===== config.mk =====
export PLATFORM = ihp-sg13g2
export DESIGN_NAME = session_timer_flat
export DESIGN_NICKNAME = d
export VERILOG_FILES = /design/src/rtl/session_timer_if.sv /design/src/rtl/session_timer.sv /design/src/flat_wrapper.sv
export SDC_FILE = /design/constraint.sdc
export NUM_CORES = 1
export LEC_CHECK = 0
export BUFFER_PORTS_ARGS = -buffer_cell sg13g2_buf_4
export CORE_UTILIZATION = 33
export CTS_CLUSTER_SIZE = 8
export DETAILED_ROUTE_END_ITERATION = 12
export GPL_ROUTABILITY_DRIVEN = 0
export GPL_TIMING_DRIVEN = 0
export HOLD_SLACK_MARGIN = 0.03
export MAX_ROUTING_LAYER = Metal4
export PLACE_DENSITY_LB_ADDON = 0.05
export SETUP_SLACK_MARGIN = 0.05
export SLEW_MARGIN = 30
export SYNTH_ARGS = -nofsm -noshare
export SYNTH_HDL_FRONTEND = slang
export SYNTH_SLANG_ARGS = --single-unit

===== constraint.sdc =====
create_clock -name clk -period 1.6 [get_ports clk]
set_input_delay 0.16 -clock clk [delete_from_list [all_inputs] [get_ports clk]]
set_output_delay 0.16 -clock clk [all_outputs]
set_load 0.02 [all_outputs]

===== src/rtl/session_timer_if.sv =====
// Control and status bundle between the ATM FSM (master) and the session timer (slave).
interface session_timer_if #(
  parameter int unsigned SEC_W = 8
);
  logic             start;
  logic             stop;
  logic             kick;
  logic             ack;
  logic [SEC_W-1:0] remaining;
  logic             busy;
  logic             warn;
  logic             timeout;
  logic             expired;

  modport master (
    output start, stop, kick, ack,
    input  remaining, busy, warn, timeout, expired
  );

  modport slave (
    input  start, stop, kick, ack,
    output remaining, busy, warn, timeout, expired
  );
endinterface


===== src/rtl/session_timer.sv =====
// Inactivity/session timer: counts whole seconds from a prescaler, warns near the end,
// and flags expiry with a one-cycle pulse plus a sticky level cleared by ack.
module session_timer #(
  parameter int unsigned CLK_FREQ    = 1000000,
  parameter int unsigned TIMEOUT_SEC = 30,
  parameter int unsigned WARN_SEC    = 10,
  parameter int unsigned SEC_W       = 8
) (
  input  logic                  clk,
  input  logic                  rst_n,
  session_timer_if.slave        tmr
);

  localparam int unsigned PreW = $clog2(CLK_FREQ);
  localparam logic [PreW-1:0]  PreMax  = PreW'(CLK_FREQ - 1);
  localparam logic [SEC_W-1:0] Reload  = SEC_W'(TIMEOUT_SEC);
  localparam logic [SEC_W-1:0] WarnVal = SEC_W'(WARN_SEC);

  typedef enum logic [1:0] {StIdle, StRun, StWarn, StExpired} state_e;

  state_e           state_q, state_d;
  logic [PreW-1:0]  pre_q, pre_d;
  logic [SEC_W-1:0] rem_q, rem_d;
  logic             timeout_q, timeout_d;

  logic             counting;
  logic [SEC_W-1:0] rem_dec;

  assign counting = (state_q == StRun) || (state_q == StWarn);
  assign rem_dec  = rem_q - SEC_W'(1);

  always_ff @(posedge clk or negedge rst_n) begin
    if (!rst_n) begin
      state_q   <= StIdle;
      pre_q     <= '0;
      rem_q     <= '0;
      timeout_q <= 1'b0;
    end else begin
      state_q   <= state_d;
      pre_q     <= pre_d;
      rem_q     <= rem_d;
      timeout_q <= timeout_d;
    end
  end

  // Priority: stop > start > kick > ack > tick.
  always_comb begin
    state_d = state_q;
    pre_d   = pre_q;
    rem_d   = rem_q;
    if (tmr.stop) begin
      state_d = StIdle;
      pre_d   = '0;
      rem_d   = '0;
    end else if (tmr.start) begin
      state_d = StRun;
      pre_d   = '0;
      rem_d   = Reload;
    end else begin
      unique case (state_q)
        StIdle: begin
          pre_d = '0;
          rem_d = '0;
        end
        StRun, StWarn: begin
          if (tmr.kick) begin
            state_d = StRun;
            pre_d   = '0;
            rem_d   = Reload;
          end else if (pre_q == PreMax) begin
            pre_d = '0;
            rem_d = rem_dec;
            // Expiry wins over warn if both thresholds coincide.
            if (rem_dec == '0) begin
              state_d = StExpired;
            end else if (state_q == StRun && WARN_SEC != 0 && rem_dec == WarnVal) begin
              state_d = StWarn;
            end
          end else begin
            pre_d = pre_q + PreW'(1);
          end
        end
        StExpired: begin
          pre_d = '0;
          rem_d = '0;
          if (tmr.ack) begin
            state_d = StIdle;
          end
        end
        default: begin
          state_d = StIdle;
          pre_d   = '0;
          rem_d   = '0;
        end
      endcase
    end
  end

  assign timeout_d = (state_d == StExpired) && (state_q != StExpired);

  assign tmr.remaining = rem_q;
  assign tmr.busy      = counting;
  assign tmr.warn      = (state_q == StWarn);
  assign tmr.expired   = (state_q == StExpired);
  assign tmr.timeout   = timeout_q;

endmodule


===== src/flat_wrapper.sv =====
// flat-port wrapper written by rule: the top's interface ports become plain ports
module session_timer_flat 
#(
  parameter int unsigned CLK_FREQ    = 1000000,
  parameter int unsigned TIMEOUT_SEC = 30,
  parameter int unsigned WARN_SEC    = 10,
  parameter int unsigned SEC_W       = 8
)
  (clk, rst_n, tmr_start, tmr_stop, tmr_kick, tmr_ack, tmr_remaining, tmr_busy, tmr_warn, tmr_timeout, tmr_expired);
  session_timer_if #(.SEC_W(SEC_W)) tmr_i ();
  input  logic clk;
  input  logic rst_n;
  input wire logic [$bits(tmr_i.start)-1:0] tmr_start;
  input wire logic [$bits(tmr_i.stop)-1:0] tmr_stop;
  input wire logic [$bits(tmr_i.kick)-1:0] tmr_kick;
  input wire logic [$bits(tmr_i.ack)-1:0] tmr_ack;
  output wire logic [$bits(tmr_i.remaining)-1:0] tmr_remaining;
  output wire logic [$bits(tmr_i.busy)-1:0] tmr_busy;
  output wire logic [$bits(tmr_i.warn)-1:0] tmr_warn;
  output wire logic [$bits(tmr_i.timeout)-1:0] tmr_timeout;
  output wire logic [$bits(tmr_i.expired)-1:0] tmr_expired;
  assign tmr_i.start = tmr_start;
  assign tmr_i.stop = tmr_stop;
  assign tmr_i.kick = tmr_kick;
  assign tmr_i.ack = tmr_ack;
  assign tmr_remaining = tmr_i.remaining;
  assign tmr_busy = tmr_i.busy;
  assign tmr_warn = tmr_i.warn;
  assign tmr_timeout = tmr_i.timeout;
  assign tmr_expired = tmr_i.expired;
  session_timer #(.CLK_FREQ(CLK_FREQ), .TIMEOUT_SEC(TIMEOUT_SEC), .WARN_SEC(WARN_SEC), .SEC_W(SEC_W)) u_core (.clk(clk), .rst_n(rst_n), .tmr(tmr_i));
endmodule

==> impl_metrics.tcl, run 1 <==
set metrics [dict create \
    place_area_um2 3280 \
    drc 0 \
    tritoncts "built" \
    syn-num-nets 177 \
    sequentialPowerShare_pct 69.0 \
    cp-start-kind "flip-flop" \
    p_switching_mw 0.243 \
    crit_type "reg2reg" \
    worstPathMaxFanout 8 \
    cp.depth 7 \
    drv_fanout 0 \
    port-buffer-count 17 \
    ys_top_cells_by_area "dfrbpq_1 51%, nor2_1 7.8%, xnor2_1 7.8%" \
    grt-ovfl-total 0 \
    critPathSlowestCell "dfrbpq_1" \
    start_util_pct 34.6 \
    final_nets 215 \
    first_iter_violations 33 \
    cp.required_ns 1.70 \
    path_cells "nor4_2 > nand4_1 > nor3_2 > or2_1 > buf_8 > buf_2 > mux2_1" \
    r2r_cells 7 \
    n_antenna_cell 0 \
    first_global_vias 1375 \
    metal2Wirelength_um 2970 \
    clkTransAtPathRegs_ns 0.04 \
    clkLatencyLatePin_ns 0.22 \
    cts-root-buf "buf_4" \
    slew_violations 0 \
    die_area_um2 16900 \
    dpl.hpwl_um 3950 \
    coreArea_um2 8580 \
    dr.pass1.iters 4 \
    period_needed_ns 1.42 \
    yosysTopAreaCell "dfrbpq_1" \
    synth.distinct_cells 29 \
    hold_viol 0 \
    grt.total_usage_pct 6.50 \
    drive_above_1_share_pct 16.3 \
    synthFlopType "dfrbpq_1" \
    synth_top_area_share_pct 51.2 \
    crit_arrival_ns 1.52 \
    area_delta_synth_final_pct 15.6 \
    power_frac_comb_pct 5.5 \
    synth_area_per_cell_um2 17.4 \
    design_area_um2 3430 \
    grt_max_degree 9 \
    synth_cells 171 \
    path_buf_inv 2 \
    holdPathStages 2 \
    avgRoutedWirePerCell_um 25.5 \
    rsz0062_at_grt "false" \
    ctsHoldBuffers 0 \
    nWellTaps 0 \
    route.metal4.wl_um 62 \
    drt-total-wl_um 5300 \
    die_y_um 130 \
    p_int_mw 1.30 \
    vias 1308 \
    leakage_nw 335 \
    dieWidth_um 130 \
    drv_cap 0 \
    synth_warnings 1 \
    cts_buffer_depth 2 \
    top_layer "Metal4" \
    io_pins 18 \
    syn_area_um2 2970 \
    worstMarginPinSlew_ns 0.355 \
    ys_seq_area_share_pct 51.2 \
    p_per_area_nw_per_um2 450 \
    cts_buffers 9 \
    max_freq_mhz 704 \
    path_delay_family "simple AND/OR/NAND/NOR gates" \
    skew_ns 0.00749 \
    max_stage_delay_ns 0.22 \
    pwr-share-clk_pct 25.5 \
    worstSetupEndpointType "flip-flop" \
    status "finished, final reports clean" \
    clkSinkCount 31 \
    ys_ff_latch 31 \
    route.metal3.wl_um 2270 \
    std_cell_rows 24 \
    slew_headroom_pct 85.9 \
    antenna_found_initial 0 \
    min_period_over_period_pct 88.7 \
    drt-vias-per-instance 6.29 \
    power_switching_share_pct 15.7 \
    grt_first_pass_wirelength_um 8580 \
    drtAntennaViolNets 0 \
    peakVddDrop_mv 1.67 \
    cts_max_level 3 \
    setup_violations 0 \
    worstHoldPathType "in2reg" \
    whs_ns 0.0954 \
]
[power by group through the flow]
| stage | Combinational [mW] | Sequential, mW | Clock, mW |
|---|---|---|---|
| finish | 0.0843 | 1.07 | 0.394 |
| global route | 0.0928 | 1.07 | 0.440 |
| CTS | 0.0856 | 1.07 | 0.407 |
| detailed placement | 0.0847 | 1.08 | 0 |
| global placement | 0.0764 | 1.08 | 0 |
| floorplan | 0.0340 | 1.08 | 0 |
[through the flow]
stage / setup TNS, ns / util, % / cells / power [mW] / worst slack, ns
CTS: 0 / 39.9 / 208 / 1.56 / 0.0526
finish: 0 / 40.0 / 208 / 1.55 / 0.180
floorplan: 0 / - / 171 / 1.12 / 0.342
detailed placement: -0.159 / 38.2 / 197 / 1.16 / -0.0553
global route: 0 / 40.0 / 208 / 1.60 / 0.0617
global placement: 0 / 37.5 / 188 / 1.16 / 0.286
[repair_timing]
action | CTS | global route
pin swaps | 0 | 1
setup endpoints to repair | 8 | 5
setup buffers | 1 | 0
gates resized for setup | 0 | 3
gates cloned | 0 | 0
[cell type report]
| cell class | count | area (µm²) |
|---|---|---|
| clock buffers | 9 | 131 |
| multi-input cells | 129 | 1360 |
| inverters | 7 | 38.1 |
| fillers | 541 | 5150 |
| plain buffers | 4 | 54.4 |
| repair buffers | 27 | 321 |
| flip-flops and latches | 31 | 1520 |
| clock inverters | 1 | 5.44 |
[state kept, by name, summed over array words and instances (netlist names)]
| name | count |
|---|---|
| u_core.tmr.remaining | 8 |
| u_core.state_q | 2 |
| u_core.tmr.timeout | 1 |
| u_core.pre_q | 20 |
[cell families (layout without fill, tap and decap cells)]
logic type	after synthesis	after routing	synth area share, %
XOR/XNOR	25	25	12.2
buffers and inverters	11	48	3.12
AO/OA/AOI/OAI	19	19	6.11
AND/OR/NAND/NOR	80	80	24.3
flip-flops	31	31	51.2
multiplexers	5	5	3.06
[synth_stat cells (4+ instances only)]
master     n
nor2_1    32
xnor2_1   16
nor3_1     7
xor2_1     9
nand2_1   10
inv_1      7
o21ai_1   10
a21oi_1    7
mux2_1     5
dfrbpq_1  31
nand3_1    6
nand4_1    4
[final timing paths]
check / startpoint / end / slack [ns]
min: tmr_stop / u_core.state_q[0] / 0.1
min in group asynchronous: rst_n / u_core.pre_q[9] / 0.29
max reg2reg: u_core.pre_q[10] / u_core.tmr.remaining[3] / 0.18
max in group asynchronous: rst_n / u_core.pre_q[17] / 0.73
min reg2reg: u_core.tmr.remaining[1] / u_core.tmr.timeout / 0.27
max: u_core.pre_q[10] / u_core.tmr.remaining[3] / 0.18
[cell usage in the layout (no fill, tap or decap)]
cell type,n
mux2_1,5
nand4_1,4
nor4_2,1
and2_1,3
a21oi_1,7
nand3b_1,1
buf_2,2
xor2_1,9
xnor2_1,16
buf_1,10
buf_8,1
nor3_1,7
nand2_2,1
nor2b_1,1
o21ai_1,10
a21o_1,1
or4_1,3
and4_1,3
nor4_1,3
buf_4,27
nor3_2,1
or3_1,1
a221oi_1,1
nand2_1,9
nand2b_1,1
nand3_1,6
inv_1,8
or2_1,3
dfrbpq_1,30
nor2_1,32
dfrbpq_2,1
[per-layer routing]
metal   track usage (%)  vias up
Metal1                -      683
Metal2             11.8      608
Metal3             7.44       17
Metal4                0        0
Metal5                -        -
(Power assumes the default switching activity.)
==> inputs of run 2 (changes only) <==
- GPL_TIMING_DRIVEN: 0 -> 1
==> impl_metrics.tcl, run 2 (synthesis results as in run 1) <==
set metrics [dict create \
    die_area_um2 16900 \
    tritoncts "built" \
    grt-ovfl-total 0 \
    p_switching_mw 0.229 \
    sequentialPowerShare_pct 69.7 \
    first_global_vias 1343 \
    vias 1268 \
    setup_violations 0 \
    die_y_um 130 \
    start_util_pct 34.6 \
    cts_buffer_depth 2 \
    grt.total_usage_pct 6.47 \
    n_antenna_cell 0 \
    drv_cap 0 \
    leakage_nw 337 \
    slew_violations 0 \
    fillerInstances 541 \
    port-buffer-count 17 \
    worstSetupEndpointType "flip-flop" \
    cp.required_ns 1.70 \
    ctsHoldBuffers 0 \
    top_register "u_core.pre_q" \
    io_pins 18 \
    power_switching_share_pct 15.0 \
    min_period_over_period_pct 84.2 \
    layout_commonest_cell "nor2_1" \
    clkLatencyLatePin_ns 0.22 \
    cts-resized-gates 0 \
    coreArea_um2 8580 \
    critPathSlowestCell "and4_1" \
    reg2reg_slack_ns 0.25 \
    peakVddDrop_mv 4.12 \
    fin_cells 206 \
    grt_first_pass_wirelength_um 8520 \
    avgRoutedWirePerCell_um 24.7 \
    route.metal4.wl_um 67 \
    drt-vias-per-instance 6.16 \
    cts_buffers 9 \
    pwr-share-clk_pct 25.0 \
    slew_headroom_pct 86.4 \
    period_needed_ns 1.35 \
    layout_common_cells "32 x nor2_1, 31 x dfrbpq_1, 26 x buf_4" \
    worstPathMaxFanout 7 \
    dp.cells 196 \
    route.metal3.wl_um 2080 \
    drt-total-wl_um 5080 \
    path_cells "and4_1 > nand2_1 > nor3_2 > or2_1 > buf_1 > nor2_1" \
    nWellTaps 0 \
    largest_register_ffs 20 \
    status "finished, final reports clean" \
    cp-start-kind "flip-flop" \
    grt_max_degree 9 \
    max_stage_delay_ns 0.25 \
    clkTransAtPathRegs_ns 0.04 \
    tns_ns 0 \
    power_frac_comb_pct 5.3 \
    worstHoldPathType "in2reg" \
    p_int_mw 1.30 \
    dpl_worst_slack_ns 0.256 \
    drtAntennaViolNets 0 \
    hold_viol 0 \
    area_delta_synth_final_pct 14.0 \
    drv_fanout 0 \
    clkSinkCount 31 \
    crit_type "reg2reg" \
    antenna_found_initial 0 \
    dpl.hpwl_um 3890 \
    final_nets 213 \
    dieWidth_um 130 \
    cts-root-buf "buf_4" \
    postCtsSetupBuffers 0 \
    worstMarginPinSlew_ns 0.340 \
    rsz0062_at_grt "false" \
    dr.pass1.iters 4 \
    std_cell_rows 24 \
    p_per_area_nw_per_um2 452 \
    crit_arrival_ns 1.44 \
    fin_ws_ns 0.253 \
    metal2Wirelength_um 2930 \
    seq_area_um2 1520 \
    drive_above_1_share_pct 13.6 \
    max_freq_mhz 742 \
    first_iter_violations 105 \
    cts_max_level 3 \
    drc 0 \
    multi_input_area_um2 1360 \
    skew_ns 0.00368 \
]
==> run 2: cell count changes in the layout (fill, tap and decap cells not counted), sizes merged <==
cell	previous run	this run
buf	40	38
==> run 2: per-stage QoR <==
stage	hold WS [ns]	power (mW)	utilization, %	instance area [µm²]
final	0.0954	1.53	39.4	3380
after global routing	0.0813	1.59	39.4	3380
after CTS	0.0881	1.54	39.4	3380
after detailed placement	0.309	1.16	37.9	3250
after global placement	0.296	1.16	37.9	3250
after floorplan	0.216	1.12	-	2970
==> run 2: routing by layer <==
| layer | share of wire (%) | track usage (%) |
|---|---|---|
| Metal5 | 0 | - |
| Metal4 | 1.3 | 0 |
| Metal3 | 41 | 6.94 |
| Metal2 | 58 | 12.3 |
==> run 2: area by class of cell <==
| type | count | share of cell area [%] |
|---|---|---|
| sequential | 31 | 44.9 |
| multi-input combinational | 129 | 40.1 |
| clock buffer | 9 | 3.86 |
| timing repair buffer | 29 | 9.87 |
| inverter | 7 | 1.13 |
| clock inverter | 1 | 0.161 |
==> run 2: final timing paths <==
kind                       cells after the start             from                 endpoint
setup / recovery                               6  u_core.pre_q[0]         u_core.pre_q[18]
hold / removal                                 2         tmr_stop        u_core.state_q[0]
setup reg to reg                               6  u_core.pre_q[0]         u_core.pre_q[18]
hold reg to reg                                1  u_core.pre_q[0]          u_core.pre_q[0]
max in group asynchronous                      2            rst_n         u_core.pre_q[16]
min in group asynchronous                      1            rst_n  u_core.tmr.remaining[7]
==> run 2: critical path: cells and delay by family (launching register included) <==
kind | cells | cell delay [ns]
AND/OR/NAND/NOR | 5 | 0.80
buffers and inverters | 1 | 0.19
flip-flops | 1 | 0.23
==> run 2: power groups by stage <==
| stage | combinational (mW) | sequential (mW) | clock (mW) |
|---|---|---|---|
| 2_1_floorplan | 0.0340 | 1.08 | 0 |
| 3_3_place_gp | 0.0812 | 1.08 | 0 |
| 3_5_place_dp | 0.0829 | 1.08 | 0 |
| 4_1_cts | 0.0832 | 1.07 | 0.395 |
| 5_1_grt | 0.0909 | 1.07 | 0.431 |
| 6_report | 0.0813 | 1.07 | 0.382 |
==> inputs of run 3 (changes only) <==
- ABC_AREA: default -> 1
- clock period: 1.6 -> 1.3 ns (I/O delays scaled with it)
==> impl_metrics.tcl, run 3 <==
set metrics [dict create \
    r2r_cells 18 \
    first_global_vias 1515 \
    port-buffer-count 17 \
    grt_first_pass_wirelength_um 8860 \
    cts_buffer_depth 2 \
    dp.cells 249 \
    coreArea_um2 8320 \
    period_needed_ns 1.58 \
    crit_type "reg2reg" \
    synth_cells 189 \
    tritoncts "built" \
    place_area_um2 3390 \
    route.metal4.wl_um 144 \
    io_pins 18 \
    ys_top_cells_by_area "dfrbpq_1 54%, nor2_1 7.8%, inv_1 6.2%" \
    synth_warnings 1 \
    top_layer "Metal4" \
    hold_viol 0 \
    cts_buffers 9 \
    worstSetupEndpointType "flip-flop" \
    grt_max_degree 9 \
    reg2reg_slack_ns -0.28 \
    largest_register_ffs 20 \
    fin_ws_ns -0.279 \
    drc 0 \
    skew_ns 0.00782 \
    avgRoutedWirePerCell_um 19.2 \
    design_area_um2 3930 \
    seq_area_um2 1520 \
    failed_checks "negative setup slack" \
    grt.total_usage_pct 7.12 \
    cts-root-buf "buf_4" \
    drv_fanout 0 \
    dieWidth_um 127 \
    synth.distinct_cells 22 \
    die_area_um2 16200 \
    n_antenna_cell 0 \
    max_freq_mhz 633 \
    status "complete, but fails checks" \
    worstHoldPathType "in2async" \
    setup_violations 17 \
    rsz0062_at_grt "true" \
    nWellTaps 0 \
    slew_headroom_pct 90.2 \
    final_nets 291 \
    leakage_nw 291 \
    slew_violations 0 \
    r2r_end "u_core.pre_q[3]" \
    cts_max_level 3 \
    start_util_pct 33.7 \
    peakVddDrop_mv 4.15 \
    route.metal3.wl_um 2300 \
    min_period_over_period_pct 121 \
    drtAntennaViolNets 0 \
    r2r-start "u_core.pre_q[1]" \
    metal2Wirelength_um 3120 \
    synth_area_per_cell_um2 14.9 \
    drt-vias-per-instance 5.19 \
    clkSinkCount 31 \
    std_cell_rows 24 \
    drive_above_1_share_pct 27.6 \
    drv_cap 0 \
    antenna_found_initial 0 \
    yosysMostFrequentCell "inv_1" \
    drt-total-wl_um 5560 \
    tns_ns -1.80 \
    first_iter_violations 90 \
    worstMarginPinSlew_ns 0.246 \
    dpl.hpwl_um 3920 \
    top_register "u_core.pre_q" \
    ys_ff_latch 31 \
    syn_area_um2 2810 \
    whs_ns 0.102 \
    multi_input_area_um2 1220 \
    fin_cells 290 \
    dr.pass1.iters 4 \
    fin_util_pct 47.2 \
    clkLatencyLatePin_ns 0.23 \
    vias 1504 \
    p_per_area_nw_per_um2 505 \
    synth_top_area_share_pct 54.1 \
    synthTopCellsByCount "32 x inv_1, 31 x dfrbpq_1, 30 x nor2_1" \
    cp.required_ns 1.39 \
    die_y_um 127 \
    syn-num-nets 195 \
    area_delta_synth_final_pct 39.9 \
    layout_common_cells "62 x buf_1, 29 x dfrbpq_1, 27 x buf_4" \
    grt-ovfl-total 0 \
    fillerInstances 521 \
    cp-start-kind "flip-flop" \
    layout_commonest_cell "buf_1" \
    synthFlopType "dfrbpq_1" \
    ys_seq_area_share_pct 54.1 \
    crit_arrival_ns 1.67 \
    yosysTopAreaCell "dfrbpq_1" \
    worstPathMaxFanout 2 \
    clkTransAtPathRegs_ns 0.04 \
]
-- run 3: critical path, cell delays in order (launching register included) --
cell	delay, ns
dfrbpq_2	0.19
nand2_2	0.05
buf_1	0.07
buf_1	0.06
buf_1	0.07
buf_1	0.07
buf_1	0.06
buf_1	0.06
buf_1	0.07
buf_1	0.07
buf_1	0.08
buf_1	0.08
buf_1	0.07
buf_1	0.06
buf_1	0.06
buf_1	0.07
nor2_1	0.10
nor2_1	0.06
nor3_1	0.09
-- run 3: cells by family (layout without fill, tap and decap cells) --
family,count (synthesis),count (layout),synth area share (%)
xor gates and xnor gates,1,1,0.517
buffers and inverters,33,134,6.46
AOI/OAI and AO/OA,20,20,6.59
DFF,31,31,54.1
and+or+nand+nor,104,104,32.3
-- run 3: power by group --
part	total (mW)	internal [mW]	switching, mW
clock	0.555	0.307	0.248
combinational	0.125	0.0552	0.0695
sequential	1.31	1.30	0.00505
-- run 3: through the flow --
step	total power [mW]	setup WS (ns)
detailed placement	1.43	-0.166
global placement	1.43	-0.142
finish	1.99	-0.279
CTS	2.00	-0.165
floorplan	1.37	-0.249
global route	2.07	-0.397
-- run 3: timing repair --
| action | 4_1_cts | 5_1_grt |
|---|---|---|
| pin swaps | 1 | 7 |
| hold buffers | 0 | 1 |
| cloned | 0 | 0 |
| gates resized for setup | 4 | 38 |
| setup buffers | 8 | 21 |
| setup endpoints to repair | 20 | 24 |
| endpoints found under the hold margin | 0 | 1 |
-- run 3: worst max path at each step --
| stage | slack, ns | cells past startpoint | to | from |
|---|---|---|---|---|
| 6_report | -0.28 | 18 | u_core.pre_q[3] | u_core.pre_q[1] |
| 4_1_cts | -0.17 | 12 | u_core.pre_q[17] | u_core.pre_q[1] |
| 3_5_place_dp | -0.17 | 12 | u_core.pre_q[17] | u_core.pre_q[2] |
| 5_1_grt | -0.40 | 18 | u_core.pre_q[3] | u_core.pre_q[0] |
| 2_1_floorplan | -0.25 | 11 | u_core.pre_q[19] | u_core.pre_q[0] |
| 3_3_place_gp | -0.14 | 12 | u_core.pre_q[17] | u_core.pre_q[2] |
-- run 3: area by class of cell --
class                           count  share of cell area [%]
Clock buffer                       15                    4.43
Clock inverter                      1                   0.139
Inverter                           32                    4.85
Multi-Input combinational cell    125                    31.1
Sequential cell                    31                    38.8
Timing Repair Buffer               86                    20.7
-- run 3: metal layers --
| layer | GRT usage, % | vias up |
|---|---|---|
| Metal1 | - | 833 |
| Metal3 | 8.19 | 35 |
| Metal2 | 12.8 | 636 |
| Metal4 | 0 | 0 |
| Metal5 | - | - |
